[src/rtl/button_event_decoder_if.sv]
// Button-event bundle: debounced level in, registered level and single-cycle event pulses out.
// The release pulse is named release_edge because "release" is a reserved word in SystemVerilog.
interface button_event_decoder_if;
  logic level;
  logic pressed;
  logic press;
  logic release_edge;
  logic click;
  logic double_click;
  logic long_press;

  modport master (
    output level,
    input  pressed, press, release_edge, click, double_click, long_press
  );

  modport slave (
    input  level,
    output pressed, press, release_edge, click, double_click, long_press
  );
endinterface

[src/rtl/button_event_decoder.sv]
// Turns one debounced button level into registered single-cycle press/release/click/
// double_click/long_press pulses using a five-state FSM and one shared cycle counter.
module button_event_decoder #(
  parameter int FREQ      = 27_000_000,
  parameter int LONG_MS   = 1000,
  parameter int DOUBLE_MS = 250
) (
  input  logic                   clk,
  input  logic                   rst_n,
  button_event_decoder_if.slave  btn
);

  localparam int LONG_CYC = FREQ / 1000 * LONG_MS;
  localparam int GAP_CYC  = FREQ / 1000 * DOUBLE_MS;
  localparam int MAX_CYC  = (LONG_CYC > GAP_CYC) ? LONG_CYC : GAP_CYC;
  localparam int CW       = $clog2(MAX_CYC + 1);

  localparam logic [CW-1:0] LONG_LAST = CW'(LONG_CYC - 1);
  localparam logic [CW-1:0] GAP_LAST  = CW'(GAP_CYC - 1);

  localparam logic [2:0] IDLE  = 3'd0;
  localparam logic [2:0] DOWN1 = 3'd1;
  localparam logic [2:0] WAIT2 = 3'd2;
  localparam logic [2:0] DOWN2 = 3'd3;
  localparam logic [2:0] LONG  = 3'd4;

  logic [2:0]    state, state_nxt;
  logic [CW-1:0] cnt, cnt_nxt;
  logic          prev;
  logic          rise, fall;
  logic          press_d, release_d, click_d, double_d, long_d;

  assign rise = btn.level & ~prev;
  assign fall = ~btn.level & prev;

  // Edges are tested before timeouts so an edge wins when both land on the same cycle.
  always_comb begin
    state_nxt = state;
    press_d   = 1'b0;
    release_d = 1'b0;
    click_d   = 1'b0;
    double_d  = 1'b0;
    long_d    = 1'b0;
    case (state)
      IDLE: begin
        if (rise) begin
          state_nxt = DOWN1;
          press_d   = 1'b1;
        end
      end
      DOWN1: begin
        if (fall) begin
          state_nxt = WAIT2;
          release_d = 1'b1;
        end else if (cnt == LONG_LAST) begin
          state_nxt = LONG;
          long_d    = 1'b1;
        end
      end
      WAIT2: begin
        if (rise) begin
          state_nxt = DOWN2;
          press_d   = 1'b1;
        end else if (cnt == GAP_LAST) begin
          state_nxt = IDLE;
          click_d   = 1'b1;
        end
      end
      DOWN2: begin
        if (fall) begin
          state_nxt = IDLE;
          release_d = 1'b1;
          double_d  = 1'b1;
        end else if (cnt == LONG_LAST) begin
          // The first tap of an abandoned double click is still reported as a click.
          state_nxt = LONG;
          long_d    = 1'b1;
          click_d   = 1'b1;
        end
      end
      LONG: begin
        if (fall) begin
          state_nxt = IDLE;
          release_d = 1'b1;
        end
      end
      default: state_nxt = IDLE;
    endcase
  end

  always_comb begin
    cnt_nxt = cnt;
    if (state_nxt != state)
      cnt_nxt = '0;
    else if (state == DOWN1 || state == WAIT2 || state == DOWN2)
      cnt_nxt = cnt + CW'(1);
  end

  // prev resets high so a button held through reset does not look like a fresh press.
  always_ff @(posedge clk) begin
    if (!rst_n) begin
      state            <= IDLE;
      cnt              <= '0;
      prev             <= 1'b1;
      btn.pressed      <= 1'b0;
      btn.press        <= 1'b0;
      btn.release_edge <= 1'b0;
      btn.click        <= 1'b0;
      btn.double_click <= 1'b0;
      btn.long_press   <= 1'b0;
    end else begin
      state            <= state_nxt;
      cnt              <= cnt_nxt;
      prev             <= btn.level;
      btn.pressed      <= btn.level;
      btn.press        <= press_d;
      btn.release_edge <= release_d;
      btn.click        <= click_d;
      btn.double_click <= double_d;
      btn.long_press   <= long_d;
    end
  end

endmodule

[src/flat_wrapper.sv]
// flat-port wrapper written by rule: the top's interface ports become plain ports
module button_event_decoder_flat 
#(
  parameter int FREQ      = 27_000_000,
  parameter int LONG_MS   = 1000,
  parameter int DOUBLE_MS = 250
)
  (clk, rst_n, btn_level, btn_pressed, btn_press, btn_release_edge, btn_click, btn_double_click, btn_long_press);
  button_event_decoder_if btn_i ();
  input  logic clk;
  input  logic rst_n;
  input wire logic [$bits(btn_i.level)-1:0] btn_level;
  output wire logic [$bits(btn_i.pressed)-1:0] btn_pressed;
  output wire logic [$bits(btn_i.press)-1:0] btn_press;
  output wire logic [$bits(btn_i.release_edge)-1:0] btn_release_edge;
  output wire logic [$bits(btn_i.click)-1:0] btn_click;
  output wire logic [$bits(btn_i.double_click)-1:0] btn_double_click;
  output wire logic [$bits(btn_i.long_press)-1:0] btn_long_press;
  assign btn_i.level = btn_level;
  assign btn_pressed = btn_i.pressed;
  assign btn_press = btn_i.press;
  assign btn_release_edge = btn_i.release_edge;
  assign btn_click = btn_i.click;
  assign btn_double_click = btn_i.double_click;
  assign btn_long_press = btn_i.long_press;
  button_event_decoder #(.FREQ(FREQ), .LONG_MS(LONG_MS), .DOUBLE_MS(DOUBLE_MS)) u_core (.clk(clk), .rst_n(rst_n), .btn(btn_i));
endmodule
[config.mk]
export PLATFORM = ihp-sg13g2
export DESIGN_NAME = button_event_decoder_flat
export DESIGN_NICKNAME = d
export VERILOG_FILES = /design/src/rtl/button_event_decoder_if.sv /design/src/rtl/button_event_decoder.sv /design/src/flat_wrapper.sv
export SDC_FILE = /design/constraint.sdc
export NUM_CORES = 1
export LEC_CHECK = 0
export ABC_AREA = 0
export CELL_PAD_IN_SITES_DETAIL_PLACEMENT = 1
export CELL_PAD_IN_SITES_GLOBAL_PLACEMENT = 2
export CORE_ASPECT_RATIO = 0.8
export CORE_UTILIZATION = 35
export CTS_CLUSTER_DIAMETER = 50
export CTS_CLUSTER_SIZE = 8
export DETAILED_ROUTE_END_ITERATION = 7
export DONT_BUFFER_PORTS = 1
export PLACE_DENSITY_LB_ADDON = 0.15
export SLEW_MARGIN = 20
export SYNTH_ARGS = -nofsm -noshare
export SYNTH_HDL_FRONTEND = slang
export SYNTH_SLANG_ARGS = --single-unit
[constraint.sdc]
create_clock -name clk -period 1.7 [get_ports clk]
set_input_delay 0.085 -clock clk [delete_from_list [all_inputs] [get_ports clk]]
set_output_delay 0.085 -clock clk [all_outputs]
set_load 0.02 [all_outputs]
* Word level (Yosys, flattened, before mapping)
Cells that the tools add are included.
** Storage, ports and cells
- Output and inout bits :: 6
- Input bits :: 3
- Logic and storage cells :: 48
- Bits in registers :: 35
** Cells by class
- Add/sub/neg operators :: 1
- Reduce and logical (&&, ||, !) cells :: 11
- Eq/ne operators :: 7
- Muxes and demuxes :: 15
- Bitwise logic cells :: 5
** Operators with widths (number)
- adder 25 x 1 -> 25 bit (second input constant) :: 1
- == test 25 x 23 -> 1 bit (second input constant) :: 1
- == test 25 bit (second input constant) :: 1
- two-way mux 3 bit :: 7
- one-hot mux 3 bit (5 select lines) :: 1
- AND reduction 2 bit :: 4
- == test 3 x 2 -> 1 bit (second input constant) :: 2
- two-way mux 1 bit :: 6
- OR reduction 2 bit :: 3
- == test 3 x 1 -> 1 bit (second input constant) :: 1
- == test 3 bit (second input constant) :: 1
- zero test 3 bit :: 1
- != test 3 bit :: 1
- NOT 1 bit :: 3
- OR reduction 3 bit :: 1
- bitwise AND 1 bit :: 2
- logical OR 1 bit :: 2
- one-hot mux 1 bit (2 select lines) :: 1

* Logic depth before layout (Yosys ltp)
Gate-level depths: netlist of run 1.
- Depth in word-level cells :: 6
- Depth in mapped cells :: 8

* Worst setup path before layout of run 1
OpenSTA, ideal clock, no wires.
- Path type :: flip-flop to flip-flop
- Start :: register u_core.cnt[1]
- End :: register u_core.cnt[20]
- Setup slack :: 0.333 ns
- Path buffers :: 1
- Data arrival time :: 1.243 ns
- Stages on the path, launching flop included :: 7
- Required time :: 1.576 ns
- Cells stage by stage :: dfrbpq_1 nand4_1 buf_4 nor4_2 nand4_1 or3_1 a21oi_1
** On the way
- Longest elaborated chain between the ends :: 6
- Elaborated cells on any way between the ends :: 11
- Classes of those cells :: add/sub: 1; eq/ne: 3; mux: 6; reduce/logical: 1
** RTL lines
- from (decl) :: line button_event_decoder.sv:28 : logic [CW-1:0] cnt, cnt_nxt;
- from (signal assigned) :: line button_event_decoder.sv:113 : cnt <= cnt_nxt;
- == test 25 bit or == test 25 x 23 -> 1 bit (tied branches) :: line button_event_decoder.sv:55, button_event_decoder.sv:74, button_event_decoder.sv:64
- two-way mux 3 bit, on equally long branches :: line button_event_decoder.sv:55, button_event_decoder.sv:74, button_event_decoder.sv:64
- two-way mux 3 bit, on equally long branches :: line button_event_decoder.sv:70, button_event_decoder.sv:52, button_event_decoder.sv:61
- one-hot mux 3 bit (5 select lines) :: line button_event_decoder.sv:44 : case (state)
- != test 3 bit :: line button_event_decoder.sv:93 : if (state_nxt != state)
- OR reduction 2 bit (no line)
Several ways; a longest one is shown, not always the timed one.
A chain may end at the register's enable or synchronous reset.

* Final worst setup path of run 1
- Start :: register u_core.cnt[19]
- End :: register u_core.cnt[22]
Same word-level chain as after synthesis.

==> run metrics, run 1 <==
total grt overflow 0; FF/Latch Area 1715 µm²; leak pwr roughly 300 nW; Routed WL 6017 µm; grt Metal2 use 0.1343; Clock Sinks 35; final setup skew a little under 4 ps; CP most frequent cell nand4_1; worst setup path category reg -> reg; initial antenna violation count 0; layout overhead on the synthesized area 15.98%; total power between 0.0015 and 0.002 W; CTS tree built; Die Width ~140 µm; Layout Nets approximately 260; # DRC 0; synthesis-stage register bit count 35; cell area after synthesis between 3000 and 4000 µm²; GRT Overall Usage 0.05236; final hold viol count 0; DP HPWL between 4000 and 5000 µm; fraction of layout cells with a size suffix above 1 0.05098; Via density approximately 5.9; CTS root buf buf_4; hold path cells 2; crit path launch u_core.cnt[19]; Rows 22; clock buffers created by TritonCTS 9; Max VDD drop 4344 µV; Slew headroom 0.8786; reg-to-reg slack, setup approximately 150 ps; final hold slack roughly 50 ps; input/output buffers 0; crit end category flip-flop; Non-Filler Instances ~260; crit path cell chain nand4_1, nor4_1, nand4_1, a221oi_1, buf_2, buf_1, nor3_1; worst hold path class in -> reg; Final Setup Violations 0; Cells after DPL roughly 240; Worst Hold Path EP u_core.btn.double_click; clock slew at reported path FFs 40 ps; post-route ant nets 0; Die Y between 100 and 150 µm; crit start category flip-flop; maximum number of pins on one net before global-route repair 9; Filler cells roughly 650; io pins 9; final max-slew violation count 0; antenna fix cells 0; synthesis warning total 1; starting density of the core 0.3667; Final period util 0.9135; Final min period roughly 1600 ps; CP delay by family, top simple AND/OR/NAND/NOR gates; crit path DAT 1660 ps; total power divided by cell area approximately 400 nW/µm²; die area approximately 17,000 µm²; CTS Buffer Depth 2; hold_sp btn_level; tap cell count 0; Syn Area/Cell between 15 and 20 µm²; Clock H-tree levels 3; status completed; FF-to-FF End u_core.cnt[22]; initial drt markers just over 40; Crit-path slowest cell nor4_1; first-pass GRT wire length between 9000 and 10,000 µm; Seq/Total Area, Yosys 0.5207; Slew @ Worst Pin 304.3 ps; setup tns final 0 ps; Most Used Layer, Global Route Metal2; TritonRoute pass-1 iters 4; drt wl/cell ~24 µm; Fmax between 600 and 700 MHz; unrepaired setup endpoints after global routing false; vias in the first global route 1,583; GR Util Metal4 0; Reg2Reg Depth 7; Metal3 usage 0.08144; pins over their fanout limit 0; Max Cap Viol 0; r2r startpoint u_core.cnt[19]; Critical Path Fanout Max 6; routability-driven placement congestion ratio between 0.4 and 0.5; Syn Inst Count 195; Netlist cell types 26; worst skew pair latency approximately 230 ps; Buf+Inv Stages, Crit Path 2; total number of vias 1,496; Multi-input gate area roughly 1500 µm²; CORE AREA 8981 µm²; Req. time, crit path approximately 1800 ps; Largest stage delay, worst path 270 ps
-- synthesized netlist by cell type, drive strengths merged --
| cell type | count | area, µm² |
|---|---|---|
| nor2b | 2 | 18.14 |
| xnor2 | 8 | 116.1 |
| nor4 | 6 | 76.20 |
| tiehi | 1 | 7.258 |
| buf | 7 | 63.50 |
| nor2 | 20 | 145.2 |
| nand3 | 9 | 81.65 |
| and3 | 2 | 25.40 |
| a21o | 1 | 12.70 |
| or3 | 4 | 50.80 |
| a21oi | 5 | 45.36 |
| and4 | 2 | 29.03 |
| a221oi | 1 | 14.52 |
| nand4 | 14 | 152.4 |
| and2 | 3 | 27.22 |
| nor3 | 21 | 190.5 |
| xor2 | 15 | 217.7 |
| nand2b | 5 | 45.36 |
| inv | 6 | 32.66 |
| o21ai | 10 | 90.72 |
| nand2 | 17 | 123.4 |
| nand3b | 1 | 12.70 |
| dfrbpq | 35 | 1715 |
-- sequential cells by signal, summed over array words and instances, names as in the netlist --
name	count
u_core.btn.click	1
u_core.btn.double_click	1
u_core.btn.long_press	1
u_core.btn.press	1
u_core.btn.pressed	1
u_core.btn.release_edge	1
u_core.cnt	25
u_core.prev	1
u_core.state	3
-- stage by stage --
step,instance area [µm²],utilization,setup WS (ps)
finish,3819,0.4253,147.0
global route,3819,0.4253,23.62
CTS,3810,0.4242,44.89
detailed placement,3603,0.4012,69.73
global placement,3603,0.4012,189.0
floorplan,3540,-,333.3
-- metal layers --
metal   share of wire  routed length (µm)
Metal5              0                   0
Metal2           0.55                3304
Metal4          0.024                 147
Metal3           0.43                2566
-- report_power, final --
group	internal, W	switching (W)	total, W
sequential	0.00112	0.00000574	0.00112
combinational	0.0000154	0.0000309	0.0000463
clock	0.000202	0.000195	0.000398
total	0.00134	0.000232	0.00157
-- layout by cell type, fill, tap and decap left out, drive strengths merged --
master        n
dfrbpq       35
tiehi        35
buf          25
nor3         21
nor2         20
nand2        17
xor2         15
nand4        14
inv          11
o21ai        10
nand3         9
xnor2         8
nor4          6
nand2b        5
a21oi         5
or3           4
and2          3
dlygate4sd3   3
nor2b         2
and4          2
and3          2
a21o          1
a221oi        1
nand3b        1
-- how the worst max path moves through the flow --
stage | to | slack (ps) | depth (start not counted)
2_1_floorplan | u_core.cnt[20] | 330 | 6
3_3_place_gp | u_core.cnt[17] | 190 | 6
3_5_place_dp | u_core.cnt[22] | 70 | 6
4_1_cts | u_core.cnt[8] | 40 | 6
5_1_grt | u_core.cnt[8] | 20 | 7
6_report | u_core.cnt[22] | 150 | 7
-- area by class of cell --
| type | count | area share |
|---|---|---|
| clock inverters | 5 | 0.007126 |
| inverters | 6 | 0.008551 |
| clock buffers | 9 | 0.03420 |
| tie cells | 35 | 0.06651 |
| repair buffers | 19 | 0.04846 |
| flip-flops and latches | 35 | 0.4489 |
| multi-input cells | 146 | 0.3862 |
-- cell families after synthesis --
kind of cell    Yosys count  share of synthesized area
compound gates           17                    0.04959
xor+xnor                 23                     0.1014
buf+inv                  13                    0.02920
flops                    35                     0.5207
other cells               1                   0.002204
simple gates            106                     0.2970
-- repair_timing --
item                       CTS  global route
setup buffers                0             1
hold endpoints to repair     9             0
gates resized for setup      0             0
setup endpoints to repair    0            15
hold buffers                 3             0
-- worst reg2reg max path, stage by stage, from the launching register on --
cell	delay, ps
dfrbpq_1	230
nand4_1	230
nor4_1	270
nand4_1	180
a221oi_1	160
buf_2	140
buf_1	150
nor3_1	80
Power figures use the tool's default switching activity.
==> run 2, diff against run 1 <==
--- a/config.mk
+++ b/config.mk
@@ -9,11 +9,12 @@
 export CELL_PAD_IN_SITES_DETAIL_PLACEMENT = 1
 export CELL_PAD_IN_SITES_GLOBAL_PLACEMENT = 2
 export CORE_ASPECT_RATIO = 0.8
-export CORE_UTILIZATION = 35
+export CORE_UTILIZATION = 40
 export CTS_CLUSTER_DIAMETER = 50
 export CTS_CLUSTER_SIZE = 8
 export DETAILED_ROUTE_END_ITERATION = 7
 export DONT_BUFFER_PORTS = 1
+export HOLD_SLACK_MARGIN = 0.02
 export PLACE_DENSITY_LB_ADDON = 0.15
 export SLEW_MARGIN = 20
 export SYNTH_ARGS = -nofsm -noshare
==> run metrics, run 2 (synthesis gave the netlist of run 1 again) <==
status completed; TritonRoute pass-1 iters 4; antenna fix cells 0; Multi-input gate area roughly 1500 µm²; fraction of layout cells with a size suffix above 1 0.05747; Final period util 0.8846; drt wl/cell 22.63 µm; final max-slew violation count 0; Clock Sinks 35; starting density of the core 0.4116; input/output buffers 0; Metal3 wire len 2491 µm; # DRC 0; die area 15,850 µm²; CORE AREA roughly 8000 µm²; CTS tree built; final hold slack between 40 and 50 ps; layout overhead on the synthesized area 17.25%; Final Setup Violations 0; setup tns final 0 ps; DP HPWL 4309 µm; most frequent cells in the layout dfrbpq_1, tiehi, nor3_1; CTS root buf buf_4; wire length on Metal4 ~49 µm; worst hold path class in -> reg; routability-driven placement congestion ratio 0.4355; total number of vias ~1,500; initial antenna violation count 0; Layout Nets 261; Die Y 116.2 µm; total grt overflow 0; Clock H-tree levels 3; placed inst area roughly 3600 µm²; Slew headroom 0.8823; GRT Overall Usage 0.05611; maximum number of pins on one net before global-route repair 9; pre-CTS setup slack approximately 21 ps; vias in the first global route about 1,600; Routed WL 5907 µm; final hold viol count 0; FF/Latch Area 1715 µm²; cell area after layout approximately 3900 µm²; Slew @ Worst Pin between 200 and 300 ps; initial drt markers 56; leak pwr between 200 and 250 nW; worst setup margin ~200 ps; post-route ant nets 0; crit end category flip-flop; clock buffers created by TritonCTS 9; Req. time, crit path around 1800 ps; Fmax roughly 670 MHz; Max Cap Viol 0; Max VDD drop 2251 µV; tap cell count 0; Critical Path Fanout Max 8; clock slew at reported path FFs about 40 ps; Rows 21; crit start category flip-flop; max reg flops 25; Die Width approximately 140 µm; Biggest register u_core.cnt; crit path DAT around 1600 ps; Metal2 wire length between 3000 and 4000 µm; pins over their fanout limit 0; CTS Buffer Depth 2; Final min period between 1500 and 2000 ps; total power divided by cell area just over 400 nW/µm²; first-pass GRT wire length roughly 10000 µm; fin util 0.4825; final setup skew roughly 7.4 ps; Top Registers u_core.cnt x25, u_core.state x3; Via density ~5.7; worst skew pair latency 230 ps; Filler cells ~560; worst setup path category reg -> reg; io pins 9; unrepaired setup endpoints after global routing false
==> run 2: cell count changes in the layout (fill, tap and decap cells not counted), sizes merged <==
| cell | before | now |
|---|---|---|
| buf | 25 | 31 |
==> run 2: report_power, final <==
| group | switching [W] | internal, W |
|---|---|---|
| registers | 0.00000553 | 0.00112 |
| clock network | 0.000202 | 0.000203 |
| logic | 0.0000302 | 0.0000138 |
| total | 0.000238 | 0.00133 |
==> run 2: cell type report <==
class	count	area share
sequential	35	0.4441
multi-input combinational	146	0.3849
tie	35	0.06579
timing repair buffer	25	0.05592
clock buffer	9	0.03383
inverter	6	0.008459
clock inverter	5	0.007049
==> run 2: layer usage <==
layer   track usage  part of all wire
Metal2       0.1447              0.57
Metal3      0.08522              0.42
Metal4            0            0.0083
Metal5            0                 0
==> run 2: worst max-delay path: stages (launching register included) <==
cell and delay, ps:
dfrbpq_1 250, nand4_1 130, buf_2 110, nor4_2 170, nand4_1 190, o21ai_1 120, buf_2 150, buf_1 180
nor3_1 80
==> run 2: per-stage QoR <==
stage | instances | power (W)
4_1_cts | 256 | 0.001582
2_1_floorplan | 229 | 0.001164
6_report | 261 | 0.001572
3_3_place_gp | 239 | 0.001173
3_5_place_dp | 239 | 0.001174
5_1_grt | 261 | 0.001626
==> run 2: worst paths after layout <==
path | slack, ps | startpoint | endpoint | cells after the start
worst max register to register | 200 | u_core.cnt[16] | u_core.cnt[13] | 8
worst min register to register | 290 | u_core.prev | u_core.btn.press | 1
worst min-delay path | 50 | btn_level | u_core.btn.release_edge | 3
worst max-delay path | 200 | u_core.cnt[16] | u_core.cnt[13] | 8
==> run 2: timing repair <==
item / CTS / global route
endpoints found under the setup margin: 10 / 14
hold buffers: 3 / 0
resized for setup: 1 / 0
endpoints found under the hold margin: 10 / 0
setup buffers: 0 / 5
pin swaps: 0 / 2
==> run 3, diff against run 2 <==
--- a/config.mk
+++ b/config.mk
@@ -5,7 +5,7 @@
 export SDC_FILE = /design/constraint.sdc
 export NUM_CORES = 1
 export LEC_CHECK = 0
-export ABC_AREA = 0
+export ABC_AREA = 1
 export CELL_PAD_IN_SITES_DETAIL_PLACEMENT = 1
 export CELL_PAD_IN_SITES_GLOBAL_PLACEMENT = 2
 export CORE_ASPECT_RATIO = 0.8
@@ -14,7 +14,7 @@
 export CTS_CLUSTER_SIZE = 8
 export DETAILED_ROUTE_END_ITERATION = 7
 export DONT_BUFFER_PORTS = 1
-export HOLD_SLACK_MARGIN = 0.02
+export HOLD_SLACK_MARGIN = 0.05
 export PLACE_DENSITY_LB_ADDON = 0.15
 export SLEW_MARGIN = 20
 export SYNTH_ARGS = -nofsm -noshare
==> run metrics, run 3 <==
sw power 0.0002489 W; Final min period 1466 ps; Syn Inst Count roughly 230; commonest non-fill, non-tap cell in the layout nor2_1; Syn Area/Cell between 15 and 20 µm²; Cell Int Power about 0.0013 W; most frequent cells in the layout nor2_1, inv_1, dfrbpq_1, tiehi, nand2_1; part of the power in the clock network 0.256; Final Setup Violations 0; Clock H-tree levels 3; TritonRoute pass-1 iters 4; r2r startpoint u_core.cnt[19]; antenna fix cells 0; CORE AREA 8268 µm²; top-count cell post-synth nor2_1; Rows 21; crit end category flip-flop; total number of vias roughly 1,500; first-pass GRT wire length 9943 µm; worst skew pair latency 230 ps; Final period util 0.8621; Max VDD drop between 3000 and 4000 µV; initial drt markers between 40 and 50; drt wl/cell 20.63 µm; Seq/Total Area, Yosys 0.4886; input/output buffers 0; GRT Overall Usage 0.05501; worst setup margin between 200 and 250 ps; leak pwr 251.8 nW; CP most frequent cell nand3_1; tap cell count 0; Die Width between 100 and 150 µm; Reg power frac 0.709; synthesis-stage register bit count 35; maximum number of pins on one net before global-route repair 9; max reg flops 25; Req. time, crit path between 1500 and 2000 ps; Routed WL 5860 µm; worst hold path class in -> reg; fraction of layout cells with a size suffix above 1 0.1655; status completed; final hold viol count 0; total power 0.001585 W; routability-driven placement congestion ratio about 0.44; crit path DAT 1570 ps; Slew @ Worst Pin roughly 330 ps; most frequent cells after synthesis nor2_1, dfrbpq_1, inv_1; cell area after synthesis 3509 µm²; die area ~17,000 µm²; post-route ant nets 0; layout overhead on the synthesized area 12.41%; clock buffers created by TritonCTS 9; total grt overflow 0; Top Registers u_core.cnt x25, u_core.state x3; total power divided by cell area about 400 nW/µm²; final max-slew violation count 0; CTS Buffer Depth 2; top_reg_cell synth dfrbpq_1; initial antenna violation count 0; Cells after DPL roughly 270; io pins 9; Via density roughly 5.4; crit start category flip-flop; post-synth top area share 0.4886; Biggest register u_core.cnt; pre-CTS setup slack 220.2 ps; Fmax slightly below 700 MHz; DP HPWL about 4600 µm; Clock Sinks 35; Max Cap Viol 0; clock slew at reported path FFs around 40 ps; Crit-path slowest cell buf_1; Slew headroom 0.8669; Non-Filler Instances 284; Switching Fraction 0.1570; unrepaired setup endpoints after global routing false; crit path launch u_core.cnt[19]; CTS root buf buf_4; starting density of the core 0.4244; Critical Path Fanout Max 8; vias in the first global route around 1,700; Layout Nets roughly 280; # DRC 0; dominant cell type by area after synthesis dfrbpq_1; CTS tree built; Synth area leaders dfrbpq_1, nor2_1, nor3_2; final setup skew between 5 and 6 ps; setup tns final 0 ps; Largest stage delay, worst path roughly 240 ps; worst setup path category reg -> reg; pins over their fanout limit 0; crit path cell chain nand2_1, inv_1, nand3_1, nor2_1, nand3_1, nand2_1, nand3_1, nand2_2, buf_1, nor3_1; hold_sp btn_level; combinational share of power 0.035; Die Y ~120 µm; synthesis warning total 1; Post-CTS Setup Inserts 0; Netlist cell types 23
## run 3: changes by cell type in the layout (fill, tap and decap cells not counted), sizes merged, moves of 5 or more
cell   previous run  this run
nand2            17        34
xnor2             8         3
nand3             9        14
buf              31        13
nor3             21        27
nor2b             2         8
xor2             15         2
nand4            14         7
o21ai            10         3
nor2             20        48
inv              11        37
## run 3: cell type report
type	count	area, µm²
Clock buffer	9	130.6
Sequential cell	35	1715
Tie cell	35	254.0
Timing Repair Buffer	7	78.02
Multi-Input combinational cell	161	1564
Fill cell	605	4324
Clock inverter	5	27.22
Inverter	32	176.0
## run 3: cells by family (layout without fill, tap and decap cells)
kind of cell | Yosys count | count (layout) | synth area share
other | 1 | 35 | 0.002068
flip-flops | 35 | 35 | 0.4886
AO/OA/AOI/OAI | 12 | 12 | 0.03102
XOR/XNOR | 5 | 5 | 0.02068
AND/OR/NAND/NOR | 144 | 144 | 0.3940
buffers and inverters | 34 | 53 | 0.06360
## run 3: worst paths after layout
check | endpoint | slack [ps] | cells past startpoint
worst min-delay path | u_core.btn.click | 190 | 6
worst max register to register | u_core.cnt[16] | 230 | 10
worst min register to register | u_core.cnt[20] | 320 | 2
worst max-delay path | u_core.cnt[16] | 230 | 10
## run 3: worst max-delay path: cells and delay by family, from the launching register on
kind                   cells  cell delay [ps]
DFF                        1              220
buffers and inverters      2              340
and+or+nand+nor            8              780
## run 3: power groups by stage
stage	Sequential [W]	Clock (W)	Combinational [W]
global placement	0.00114	0	0.0000506
CTS	0.00112	0.000419	0.0000558
detailed placement	0.00114	0	0.0000511
finish	0.00112	0.000405	0.0000561
floorplan	0.00114	0	0.0000467
global route	0.00112	0.000465	0.0000650
## run 3: per-stage QoR
| step | hold WS [ps] | util | cell area [µm²] |
|---|---|---|---|
| 2_1_floorplan | 145.7 | - | 3756 |
| 3_3_place_gp | 155.5 | 0.4521 | 3738 |
| 3_5_place_dp | 157.1 | 0.4521 | 3738 |
| 4_1_cts | 194.1 | 0.4771 | 3945 |
| 5_1_grt | 202.9 | 0.4771 | 3945 |
| 6_report | 192.4 | 0.4771 | 3945 |
## run 3: metal layers
| metal | routed length [µm] | vias up | track usage |
|---|---|---|---|
| Metal5 | 0 | - | 0 |
| Metal4 | 59 | 0 | 0.002278 |
| Metal3 | 2787 | 10 | 0.09396 |
| Metal1 | - | 838 | - |
| Metal2 | 3013 | 687 | 0.1281 |
## run 3: repair_timing
| action | in CTS | in global routing |
|---|---|---|
| hold buffers | 3 | 0 |
| hold endpoints to repair | 10 | 0 |
| resized for setup | 0 | 0 |
